==> src/rtl/fetch_pkg.sv <==
// Shared opcodes and FSM encoding for the fetch/issue front end.
package fetch_pkg;

  localparam logic [5:0] OP_BEQ  = 6'b000100;
  localparam logic [5:0] OP_HALT = 6'b111111;

  typedef enum logic [1:0] {
    RUN     = 2'd0,
    WAIT_ZF = 2'd1,
    HALT    = 2'd2
  } state_t;

  function automatic logic [5:0] opcode(input logic [31:0] w);
    return w[31:26];
  endfunction

endpackage

==> src/rtl/fetch_tr_if.sv <==
// TR bus between fetch (master) and datapath (slave), including ZF feedback.
interface fetch_tr_if;
  logic [31:0] tr;
  logic        tr_valid;
  logic        tr_ready;
  logic        tr_zf;
  logic        zf_valid;

  modport master (output tr, tr_valid, input tr_ready, tr_zf, zf_valid);
  modport slave  (input tr, tr_valid, output tr_ready, tr_zf, zf_valid);
endinterface

==> src/rtl/fifo_tr.sv <==
// Synchronous prefetch FIFO; flush has priority over push.
module fifo_tr #(
  parameter int W     = 40,
  parameter int DEPTH = 4
)(
  input  logic                   clk,
  input  logic                   rst,
  input  logic                   push,
  input  logic                   pop,
  input  logic                   flush,
  input  logic [W-1:0]           din,
  output logic [W-1:0]           dout,
  output logic                   full,
  output logic                   empty,
  output logic [$clog2(DEPTH):0] count
);
  localparam int AW = $clog2(DEPTH);

  logic [DEPTH-1:0][W-1:0] mem;
  logic [AW:0]             wp, rp;
  logic                    do_push, do_pop;

  // Extra pointer bit distinguishes full from empty.
  always_comb begin
    count   = wp - rp;
    empty   = (wp == rp);
    full    = (count == (AW+1)'(DEPTH));
    do_pop  = pop && !empty;
    do_push = push && (!full || do_pop);
    dout    = mem[rp[AW-1:0]];
  end

  always_ff @(posedge clk) begin
    if (rst || flush) begin
      wp <= '0;
      rp <= '0;
    end else begin
      if (do_push) wp <= wp + (AW+1)'(1);
      if (do_pop)  rp <= rp + (AW+1)'(1);
    end
  end

  always_ff @(posedge clk) begin
    if (do_push && !flush) mem[wp[AW-1:0]] <= din;
  end

endmodule

==> src/rtl/fetch_tr.sv <==
// Instruction fetch/issue front end: prefetches into a FIFO, issues on TR, resolves BEQ via ZF.
module fetch_tr
  import fetch_pkg::*;
#(
  parameter int                ADDR_W     = 8,
  parameter int                FIFO_DEPTH = 4,
  parameter logic [ADDR_W-1:0] RESET_PC   = '0
)(
  input  logic              clk,
  input  logic              rst,
  output logic              im_rd,
  output logic [ADDR_W-1:0] im_addr,
  input  logic [31:0]       im_data,
  fetch_tr_if.master        bus,
  output logic              halted
);
  localparam int CW = $clog2(FIFO_DEPTH) + 1;
  localparam int EW = 32 + ADDR_W;

  state_t            state;
  logic [ADDR_W-1:0] pc, ret_pc, br_pc, target, head_pc;
  logic [15:0]       br_imm;
  logic [31:0]       imm_sx, head_instr;
  logic [EW-1:0]     head;
  logic              inflight, push, pop, flush, full, empty, room, is_beq, is_halt;
  logic [CW-1:0]     count, cnt_nx;
  logic [CW:0]       credit;

  fifo_tr #(.W(EW), .DEPTH(FIFO_DEPTH)) u_fifo (
    .clk   (clk),
    .rst   (rst),
    .push  (push),
    .pop   (pop),
    .flush (flush),
    .din   ({im_data, ret_pc}),
    .dout  (head),
    .full  (full),
    .empty (empty),
    .count (count)
  );

  always_comb begin
    head_instr   = head[EW-1:ADDR_W];
    head_pc      = head[ADDR_W-1:0];
    bus.tr_valid = !empty && (state == RUN);
    bus.tr       = empty ? '0 : head_instr;
    pop          = bus.tr_valid && bus.tr_ready;
    is_beq       = (opcode(head_instr) == OP_BEQ);
    is_halt      = (opcode(head_instr) == OP_HALT);
    flush        = (state == WAIT_ZF) && bus.zf_valid && bus.tr_zf;
    push         = inflight && !flush;
    // im_rd is registered, so a read being issued now also holds a FIFO slot.
    cnt_nx       = flush ? '0 : count + CW'(push) - CW'(pop);
    credit       = {1'b0, cnt_nx} + (CW+1)'(im_rd);
    room         = (credit < (CW+1)'(FIFO_DEPTH)) && !(full && !pop);
    imm_sx       = {{16{br_imm[15]}}, br_imm};
    target       = br_pc + imm_sx[ADDR_W-1:0] + ADDR_W'(1);
  end

  always_ff @(posedge clk) begin
    if (rst) begin
      state    <= RUN;
      pc       <= RESET_PC;
      im_rd    <= 1'b0;
      im_addr  <= RESET_PC;
      inflight <= 1'b0;
      ret_pc   <= RESET_PC;
      br_pc    <= '0;
      br_imm   <= '0;
      halted   <= 1'b0;
    end else begin
      inflight <= im_rd && !flush;
      ret_pc   <= im_addr;
      im_rd    <= 1'b0;
      if (flush) begin
        pc    <= target;
        state <= RUN;
      end else begin
        case (state)
          RUN: begin
            if (pop && is_beq) begin
              state  <= WAIT_ZF;
              br_pc  <= head_pc;
              br_imm <= head_instr[15:0];
            end else if (pop && is_halt) begin
              state  <= HALT;
              halted <= 1'b1;
            end
          end
          WAIT_ZF: if (bus.zf_valid) state <= RUN;
          default: ;
        endcase
        if (state != HALT && !(pop && is_halt) && room) begin
          im_rd   <= 1'b1;
          im_addr <= pc;
          pc      <= pc + ADDR_W'(1);
        end
      end
    end
  end

endmodule

==> src/flat_wrapper.sv <==
// flat-port wrapper written by rule: the top's interface ports become plain ports
module fetch_tr_flat import fetch_pkg::*;
#(
  parameter int                ADDR_W     = 8,
  parameter int                FIFO_DEPTH = 4,
  parameter logic [ADDR_W-1:0] RESET_PC   = '0
)
  (clk, rst, im_rd, im_addr, im_data, halted, bus_tr, bus_tr_valid, bus_tr_ready, bus_tr_zf, bus_zf_valid);
  fetch_tr_if bus_i ();
  input  logic clk;
  input  logic rst;
  output logic im_rd;
  output logic [ADDR_W-1:0] im_addr;
  input  logic [31:0] im_data;
  output logic halted;
  output wire logic [$bits(bus_i.tr)-1:0] bus_tr;
  output wire logic [$bits(bus_i.tr_valid)-1:0] bus_tr_valid;
  input wire logic [$bits(bus_i.tr_ready)-1:0] bus_tr_ready;
  input wire logic [$bits(bus_i.tr_zf)-1:0] bus_tr_zf;
  input wire logic [$bits(bus_i.zf_valid)-1:0] bus_zf_valid;
  assign bus_tr = bus_i.tr;
  assign bus_tr_valid = bus_i.tr_valid;
  assign bus_i.tr_ready = bus_tr_ready;
  assign bus_i.tr_zf = bus_tr_zf;
  assign bus_i.zf_valid = bus_zf_valid;
  fetch_tr #(.ADDR_W(ADDR_W), .FIFO_DEPTH(FIFO_DEPTH), .RESET_PC(RESET_PC)) u_core (.clk(clk), .rst(rst), .im_rd(im_rd), .im_addr(im_addr), .im_data(im_data), .bus(bus_i), .halted(halted));
endmodule
==> config.mk <==
export PLATFORM = asap7
export DESIGN_NAME = fetch_tr_flat
export DESIGN_NICKNAME = d
export VERILOG_FILES = /design/src/rtl/fetch_pkg.sv /design/src/rtl/fetch_tr_if.sv /design/src/rtl/fifo_tr.sv /design/src/rtl/fetch_tr.sv /design/src/flat_wrapper.sv
export SDC_FILE = /design/constraint.sdc
export NUM_CORES = 1
export LEC_CHECK = 0
export BUFFER_PORTS_ARGS = -buffer_cell BUFx2_ASAP7_75t_R
export CAP_MARGIN = 20
export CORE_UTILIZATION = 25
export CORNER = TC
export DETAILED_ROUTE_END_ITERATION = 10
export HOLD_SLACK_MARGIN = 12.0
export MAX_ROUTING_LAYER = M5
export PLACE_DENSITY = 0.41
export SYNTH_ARGS = -nofsm -noshare
export SYNTH_HDL_FRONTEND = slang
export SYNTH_SLANG_ARGS = --single-unit
==> constraint.sdc <==
# times in ps, capacitances in fF
create_clock -name clk -period 610 [get_ports clk]
set_clock_uncertainty 10 [all_clocks]
set_input_delay 91.5 -clock clk [delete_from_list [all_inputs] [get_ports clk]]
set_output_delay 91.5 -clock clk [all_outputs]
set_load 1 [all_outputs]
=== After elaboration in Yosys (flattened, before gate mapping) ===
Index checks and enable logic that the tools add are counted.
W data, S select, Z words.

* Register bits after elaboration: 211
* Input bits: 37
* Output and inout bits: 43
* Logic and storage cells: 84

* $add $sub $neg: 9
* Order comparisons: 4
* Equal/unequal tests: 8
* Multiplexer cells: 14
* Bitwise operators: 2
* Reductions and logical operators: 32

{| class="wikitable"
|+ Operators with widths
! kind !! number
|-
| $bwmux W160 || 1
|-
| $bmux W40 S2 || 1
|-
| $demux W40 S2 || 1
|-
| $mux W40 || 2
|-
| $mux W32 || 1
|-
| $add A8 B1 Y8 const B || 2
|-
| $logic_and A1 B1 Y1 || 16
|-
| $mux W8 || 2
|-
| $add A8 B8 Y8 || 1
|-
| $add A3 B1 Y3 const B || 2
|-
| $eq A6 B3 Y1 const B || 1
|-
| $eq A6 B6 Y1 const B || 1
|-
| $logic_not A1 Y1 || 6
|-
| $lt A2 B3 Y1 const B || 2
|-
| $mux W2 || 3
|-
| $reduce_and A3 Y1 || 2
|-
| $add A3 B1 Y4 || 1
|-
| $lt A4 B3 Y1 const B || 1
|-
| $ne A2 B2 Y1 const B || 2
|-
| $pmux W2 S2 || 1
|-
| $reduce_and A4 Y1 || 1
|-
| $reduce_bool A2 Y1 || 2
|-
| $add A3 B1 Y3 || 1
|-
| $eq A3 B3 Y1 || 1
|-
| other kinds (13) || 15
|}

=== Depth between registers and ports, before layout ===
Gate-level depths: netlist of the first run.

* Depth in word-level cells: 14
* Mapped depth: 14
* Gate-level depth less buffers: 14

=== By module ===
Synthesis of the first run repeated with hierarchy kept, for this count alone.

* Cell total of the unflattened synthesis: 1,312
* Area total of the unflattened synthesis: 161.401 um^2

{| class="wikitable"
|+ By module, submodules not included
! module !! instances !! cells an instance !! area each (um^2) !! sequential area each (um^2)
|-
| fifo_tr || 1 || 995 || 121.874 || 48.406
|-
| fetch_tr || 1 || 317 || 39.526 || 13.122
|}

=== Worst setup path before layout of the first run ===
OpenSTA, ideal clock, no wires.

* Kind: reg2reg
* Start: reg u_core.u_fifo.rp[1]
* End: reg u_core.im_addr[7]
* Setup time: 21.4 ps
* Arrival time: 468.2 ps
* Data required time: 578.6 ps
* Slack: 110.4 ps
* Stages on the path, launching flop included: 13
* Path buffers: 3
* Period minus slack after synthesis: 499.6 ps
* Cell sequence: DFFHQNx1 > BUFx2 > INVx2 > BUFx2 > FAx1 > INVx1 > OR4x1 > OA21x2 > XNOR2x1 > OR4x2 > BUFx6f > OR4x1 > OAI21x1

* Word-level cells in the longest chain between the ends: 11
* Elaborated cells on any way between the ends: 23
* Classes of those cells: add/sub (4); order compare (1); eq/ne (3); mux (3); reduce/logical (12)

{| class="wikitable"
|+ RTL lines
! element !! line !! source
|-
| start, declared || fifo_tr.sv:20 || <nowiki>logic [AW:0] wp, rp;</nowiki>
|-
| start signal, assigned || fifo_tr.sv:39 || <nowiki>if (do_pop) rp <= rp + (AW+1)'(1);</nowiki>
|-
| branches (longest 9 deep; another with $add A3 B1 Y4) || - ||
|-
| $logic_and A1 B1 Y1 * || fetch_tr.sv:93 || <nowiki>if (state != HALT && !(pop && is_halt) && room) begin</nowiki>
|-
| $reduce_and A2 Y1 (no source line) * || - ||
|-
| end signal, assigned || fetch_tr.sv:95 || <nowiki>im_addr <= pc;</nowiki>
|-
| end, declared || fetch_tr.sv:12 || <nowiki>output logic [ADDR_W-1:0] im_addr,</nowiki>
|}

Mark *: on every way between the ends. The select of a mux whose other input is x is not followed.
A chain may end at the register's enable or synchronous reset.

=== Final worst setup path of the first run ===
* Start: reg u_core.u_fifo.rp[1]
* End: out bus_tr[31]

* Word-level cells in the longest chain between the ends: 3
* Elaborated cells on any way between the ends: 4
* Classes of those cells: eq/ne (1); mux (3)

{| class="wikitable"
|+ RTL lines
! element !! line !! source
|-
| $bmux W40 S2 || fifo_tr.sv:30 || <nowiki>dout = mem[rp[AW-1:0]];</nowiki>
|-
| $mux W40 (implied by the code) || fifo_tr.sv:30 ||
|-
| $mux W32 * || fetch_tr.sv:46 || <nowiki>bus.tr = empty ? '0 : head_instr;</nowiki>
|-
| end, declared || flat_wrapper.sv:16 || <nowiki>output wire logic [$bits(bus_i.tr)-1:0] bus_tr;</nowiki>
|}

Every way passes the cells marked *; elsewhere a longest branch is shown, timed or not. The select of a mux whose other input is x is not followed.

==> qor.yml, run 1 <==
power_and_ir_drop:
  p_leak_nw: 143.0
  powerDensity_nw_per_um2: 11460
  ir_drop_uv: 2586
cells_and_area:
  syn_to_final_growth_pct: 7.978
  final-seq-area_um2: 61.56
  multi_input_area_um2: 71.82
  fin_nets: 1190
  postLayoutCellArea_um2: 155.9
  antenna_cells: 0
  fillers: 2572
  drive_gt1_share_pct: 34.20
placed_design:
  dpl_cell_area_um2: 150.1
  dp_hpwl_um: 2050
  portBuffers: 79
  pre_cts_slack_ps: 128.0
  place_congestion: 0.5599
timing:
  final_max_slew_viol_count: 0
  fin_ws_ps: 108.8
  rsz0062_at_grt: "false"
  max_freq_ghz: 1.995
  fin_crit_sh_pct: 82.17
  fin_crit_ps: 501.2
  fin_tns_setup_ps: 0
  final_hold_viol_count: 0
  setup_violations: 0
  max_slew.worst_pin.slew_ps: 186.9
  maxSlewHeadroom_pct: 41.60
critical_path:
  end_kind: "output pin"
  cp.arrival_ps: 400
  crit_path_max_fanout: 54
  r2r_end: "u_core.pc[3]$_SDFFE_PP0P_"
  cp_data_required_time_ps: 508
  crit_chain: "BUFx3 -> OA211x2 -> AO21x1 -> AND2x2 -> BUFx2"
  worst-r2r-cell-count: 8
  rrSetupSlack_ps: 117
  critical_path_class: "reg -> out"
  slowest_delay_ps: 80
  timing.rr.start: "u_core.u_fifo.rp[1]$_SDFFE_PP0P_"
  slowest_stage: "DFFHQNx3"
  cp-start-kind: "flip-flop"
cts:
  clkTransAtPathRegs_ps: 17
  root_buffer: "BUFx8"
  postCtsSetupBuffers: 0
  insertion_delay_ps: 82
  cts_buffers: 14
  clock_path_buffers: 3
  cts_tree: "done"
  hold_buffers: 0
  h-tree-depth: 1
  cts.sinks: 211
  cts_resized: 0
run:
  cap_violations: 0
logic_synthesis:
  syn-cell-area_um2: 144.4
  yosysWarnings: 1
  seq_area_frac_synth_pct: 42.62
  ys_seq_elements: 211
  syn_nets: 1159
  synth_cell_type_count: 39
  synth_common_cells: "DFFHQNx1 (211), AO21x1 (157), AND2x2 (102), INVx1 (97), NAND2x1 (95)"
  async_reset_ff_share_pct: 0
  syn_area_per_cell_um2: 0.1294
  synth_area_leaders: "DFFHQNx1 (43%), AO21x1 (9.5%), OA211x2 (6.6%)"
  synthFlopType: "DFFHQNx1"
  yosysMostFrequentCell: "DFFHQNx1"
  yosys.area.top_type: "DFFHQNx1"
  synthCells: 1116
  synth.top_cell.area_share_pct: 42.62
die:
  pin_count: 80
  coreArea_um2: 569.7
  die_area_um2: 677.6
  die_w_um: 26.03
  initial_core_util_pct: 25.34
  die_h_um: 26.03
  rows: 88
routing:
  wl_m3_um: 1515
  wl_per_cell_um: 2.470
  drt-m2-wl_um: 1574
  ant_nets: 0
  vias: 9203
  viasPerCell: 6.914
  wirelength_um: 3288
  drc: 0
  firstDrtPassIters: 4
  wl_m4_um: 132
  drtIter0Drc: 180
global_route:
  grt_overflow_total: 0
  grt_pass1_vias: 8561
  grt_usage_pct: 7.526
  grt_max_degree: 91
  grt_pass1_wl_um: 4922
worst_hold_path:
  whs_path_depth: 2
  worstHoldStart: "im_data[4]"
  holdPathEnd: "u_core.u_fifo.mem[52]$_DFFE_PP_"
  hold_path_class: "in -> reg"
outcome:
  status: "finished, final reports clean"
## through the flow
stage                     utilization [%]  hold slack (ps)  power (mW)  std cells
after floorplan                         -            40.73       1.360       1116
after global placement              26.36            42.16       1.466       1307
after detailed placement            26.36            42.42       1.467       1307
after CTS                           27.36            21.38       1.806       1331
after global routing                27.36            19.25       1.858       1331
final                               27.36            24.59       1.787       1331
## worst max-delay path: cells and delay by family (launching register included)
family / cells / cell delay (ps)
AOI/OAI and AO/OA: 2 / 96
buffers and inverters: 2 / 84
DFF: 1 / 80
and+or+nand+nor: 1 / 24
## where the power goes
part | internal, mW | total, mW | switching, mW
logic | 0.357 | 0.680 | 0.323
clock network | 0.193 | 0.342 | 0.149
registers | 0.664 | 0.765 | 0.101
total | 1.21 | 1.79 | 0.573
## layer usage
metal,share of wire (%),global-route usage (%)
M2,48,14.77
M3,46,11.24
M4,4.0,1.269
M5,2.0,0.8096
M6,0,-
M7,0,-
## flip-flops by register name (all words and copies together) (netlist names), 2 cells and up
register	flops
u_core.br_imm	8
u_core.br_pc	8
u_core.im_addr	8
u_core.pc	8
u_core.ret_pc	8
u_core.state	2
u_core.u_fifo.mem	160
u_core.u_fifo.rp	3
u_core.u_fifo.wp	3
## cells by family (layout without fill, tap and decap cells)
family | count (synthesis) | after routing | share of synthesized area, %
AND/OR/NAND/NOR | 370 | 370 | 23.14
AO/OA/AOI/OAI | 335 | 335 | 23.87
flip-flops | 211 | 211 | 42.62
buffers and inverters | 177 | 216 | 7.635
XOR/XNOR | 15 | 15 | 1.707
adder cells (fa/ha/maj) | 8 | 8 | 1.030
## how the worst max path moves through the flow
stage                                                 from                        endpoint  slack [ps]  cells past startpoint
after global placement    u_core.u_fifo.rp[1]$_SDFFE_PP0P_       u_core.pc[3]$_SDFFE_PP0P_         130                      8
after floorplan           u_core.u_fifo.rp[1]$_SDFFE_PP0P_  u_core.im_addr[7]$_SDFFE_PP0P_         110                     12
after detailed placement  u_core.u_fifo.wp[0]$_SDFFE_PP0P_         u_core.im_rd$_SDFF_PP0_         128                      9
after global routing      u_core.u_fifo.rp[1]$_SDFFE_PP0P_                      bus_tr[31]          96                      5
final                     u_core.u_fifo.rp[1]$_SDFFE_PP0P_                      bus_tr[31]         109                      5
after CTS                 u_core.u_fifo.rp[1]$_SDFFE_PP0P_                      bus_tr[31]         121                      5
## layout make-up
class | count | share of cell area (%)
multi-input combinational | 728 | 46.07
sequential | 211 | 39.49
clock buffer | 24 | 3.685
inverter | 99 | 2.796
timing repair buffer | 93 | 4.667
tap | 176 | 3.292
## layout by cell type, fill, tap and decap left out, types with 2 or more instances in the layout
master    count
AO221x1       3
XNOR2x1       4
AND2x2      102
AO21x1      157
BUFx6f        5
XNOR2x2       7
FAx1          6
OR5x1         4
BUFx3         9
MAJx2         2
OAI21x1      21
XOR2x2        4
BUFx8         3
BUFx16f      12
AND3x2        2
NOR2x2        4
AOI21x1      29
BUFx4f        5
OR2x2        29
NAND2x1      95
INVx1        97
OR4x1         7
NOR2x1       93
OR4x2         3
BUFx2        81
DFFHQNx1    210
OA21x2       36
OR3x1        10
OA211x2      82
AND4x1        4
INVx2         2
AND3x1       12
AOI211x1      4
Note: power is estimated with default switching activity, not from simulation.
==> inputs of run 2 (changes only) <==
ABC_AREA = 1   (was default)
PLACE_DENSITY = 0.42   (was 0.41)
clock period = 420 ps   (was 610 ps; I/O delays follow)
==> run 2 against run 1 <==
Cell count increased by 5.3%. Global-route usage decreased by 0.19 points. Flip-flop and latch count unchanged. Power increased by 49%. Clock power up 51%. Utilization is 2.2 points higher.
==> qor.yml, run 2 <==
outcome:
  status: "finished, final reports clean"  # unchanged
logic_synthesis:
  synth_area_leaders: "DFFHQNx1 (44%), NOR2x1 (15%), AO21x1 (14%)"  # was DFFHQNx1 (43%), AO21x1 (9.5%), OA211x2 (6.6%)
  syn_area_per_cell_um2: 0.1319  # was 0.1294 um^2
  syn_nets: 1111  # was 1159
  seq_area_frac_synth_pct: 43.67  # was 42.62%
  yosys.area.top_type: "DFFHQNx1"  # unchanged
  async_reset_ff_share_pct: 0  # unchanged
  synth_cell_type_count: 33  # was 39
  synth.top_cell.area_share_pct: 43.67  # was 42.62%
  syn-cell-area_um2: 140.9  # was 144.4 um^2
  yosysWarnings: 1  # unchanged
  synth_common_cells: "NOR2x1 (235), AO21x1 (226), DFFHQNx1 (211), INVx1 (93), AOI21x1 (73)"  # was DFFHQNx1 (211), AO21x1 (157), AND2x2 (102), INVx1 (97), NAND2x1 (95)
  yosysMostFrequentCell: "NOR2x1"  # was DFFHQNx1
  synthCells: 1068  # was 1116
  synthFlopType: "DFFHQNx1"  # unchanged
  ys_seq_elements: 211  # unchanged
power_and_ir_drop:
  powerDensity_nw_per_um2: 16190  # was 11460 nW/um^2
  p_leak_nw: 151.5  # was 143.0 nW
  ir_drop_uv: 3301  # was 2586 uV
cts:
  insertion_delay_ps: 83  # was 82 ps
  cts_buffers: 15  # was 14
  root_buffer: "BUFx8"  # unchanged
  h-tree-depth: 1  # unchanged
  clock_path_buffers: 3  # unchanged
  cts.sinks: 211  # unchanged
  clkTransAtPathRegs_ps: 18  # was 17 ps
  cts_tree: "done"  # unchanged
die:
  die_w_um: 25.74  # was 26.03 um
  die_h_um: 25.74  # was 26.03 um
  rows: 87  # was 88
  coreArea_um2: 556.9  # was 569.7 um^2
  pin_count: 80  # unchanged
  die_area_um2: 662.5  # was 677.6 um^2
  initial_core_util_pct: 25.30  # was 25.34%
critical_path:
  cp.arrival_ps: 336  # was 400 ps
  critical_path_class: "reg -> out"  # unchanged
  crit_path_max_fanout: 23  # was 54
  cp_data_required_time_ps: 347  # was 508 ps
  end_kind: "output pin"  # unchanged
  cp-start-kind: "flip-flop"  # unchanged
timing:
  max_freq_ghz: 2.442
  final_hold_viol_count: 0  # unchanged
  final_max_slew_viol_count: 0  # unchanged
  fin_crit_ps: 409.5
  max_slew.worst_pin.slew_ps: 88.81  # was 186.9 ps
  maxSlewHeadroom_pct: 72.25  # was 41.60%
  setup_violations: 0  # unchanged
  fin_crit_sh_pct: 97.49
  rsz0062_at_grt: "true"  # was false
global_route:
  grt_pass1_wl_um: 4786  # was 4922 um
  grt_pass1_vias: 8578  # was 8561
  grt_max_degree: 46  # was 91
  grt_usage_pct: 7.339  # was 7.526%
  grt_overflow_total: 0  # unchanged
routing:
  firstDrtPassIters: 2  # was 4
  wirelength_um: 3143  # was 3288 um
  drc: 0  # unchanged
  vias: 9130  # was 9203
  drtIter0Drc: 150  # was 180
  ant_nets: 0  # unchanged
  wl_per_cell_um: 2.243  # was 2.470 um
  viasPerCell: 6.517  # was 6.914
cells_and_area:
  largest_register_ffs: 160  # unchanged
  drive_gt1_share_pct: 25.35  # was 34.20%
  postLayoutCellArea_um2: 164.4  # was 155.9 um^2
  fin_util_pct: 29.53  # was 27.36%
  syn_to_final_growth_pct: 16.71  # was 7.978%
  final_cell_mix: "NOR2x1 (233), AO21x1 (226), DFFHQNx1 (209)"  # was DFFHQNx1 (210), AO21x1 (157), AND2x2 (102)
  antenna_cells: 0  # unchanged
  layout_commonest_cell: "NOR2x1"  # was DFFHQNx1
  layoutNonFillerInstCount: 1401  # was 1331
  fin_nets: 1264  # was 1190
worst_hold_path:
  hold_path_class: "in -> reg"  # unchanged
placed_design:
  dpl_cell_area_um2: 151.1  # was 150.1 um^2
  place_congestion: 0.5692  # was 0.5599
  dp_hpwl_um: 2167  # was 2050 um
  portBuffers: 79  # unchanged
  place_inst: 1302  # was 1307
run:
  cap_violations: 0  # unchanged
-- run 2: path summary, 6_finish.rpt --
kind	from	to	slack [ps]	depth (start not counted)
min	im_data[8]	u_core.u_fifo.mem[136]$_DFFE_PP_	15	3
max reg2reg	u_core.br_imm[1]$_SDFFE_PP0P_	u_core.pc[7]$_SDFFE_PP0P_	16	15
max	u_core.u_fifo.rp[0]$_SDFFE_PP0P_	bus_tr[4]	11	6
min reg2reg	u_core.br_imm[4]$_SDFFE_PP0P_	u_core.br_imm[4]$_SDFFE_PP0P_	43	1
-- run 2: cells by family after synthesis --
kind of cell / Yosys count / synth area share, %
adder cells (fa/ha/maj): 6 / 0.8693
AO/OA/AOI/OAI: 380 / 27.54
XOR/XNOR: 21 / 2.411
AND/OR/NAND/NOR: 289 / 18.54
flip-flops: 211 / 43.67
buffers and inverters: 161 / 6.965
-- run 2: what timing repair did --
| action | in CTS | in global routing |
|---|---|---|
| hold buffers | 53 | 8 |
| setup buffers | 7 | 8 |
| setup endpoints to repair | 32 | 96 |
| hold endpoints to repair | 132 | 16 |
| gates cloned | 0 | 0 |
| pin swaps | 1 | 16 |
| resized for setup | 17 | 24 |
-- run 2: through the flow --
stage | power (mW) | worst slack [ps] | hold WS (ps) | TNS [ps]
after global placement | 2.115 | 11.72 | 42.81 | 0
final | 2.662 | 10.52 | 14.75 | 0
after floorplan | 1.936 | -34.48 | 41.42 | -467.9
after CTS | 2.657 | -2.965 | 12.01 | -2.965
after global routing | 2.771 | -7.977 | 12.24 | -104.7
after detailed placement | 2.116 | 11.31 | 43.38 | 0
-- run 2: final cells by class --
class                      count  area, um^2
fill                        2582       392.4
multi-input combinational    696       69.82
sequential                   211       61.56
timing repair buffer         200       17.35
clock buffer                  20       5.599
tap                          174       5.074
inverter                      97       4.418
clock inverter                 3      0.6124
-- run 2: critical path, stage by stage, from the launching register on --
cell and delay [ps]:
DFFHQNx2 76, BUFx5 47, AO21x1 28, AOI21x1 9
AO221x2 45, AND2x2 25, BUFx2 19
-- run 2: power breakdown --
group	total, mW	switching (mW)	internal (mW)
combinational	1.09	0.558	0.534
sequential	1.05	0.127	0.927
clock	0.517	0.229	0.288
total	2.66	0.913	1.75
-- run 2: routing by layer --
metal / share of wire [%] / vias to the layer above / routed length, um / track usage (%)
M6: 0 / 0 / 0 / -
M2: 46 / 5022 / 1449 / 14.08
M5: 2.4 / 0 / 74 / 0.9646
M4: 4.4 / 61 / 139 / 1.193
M3: 47 / 253 / 1480 / 11.14
M7: 0 / - / 0 / -
M1: - / 3794 / - / -
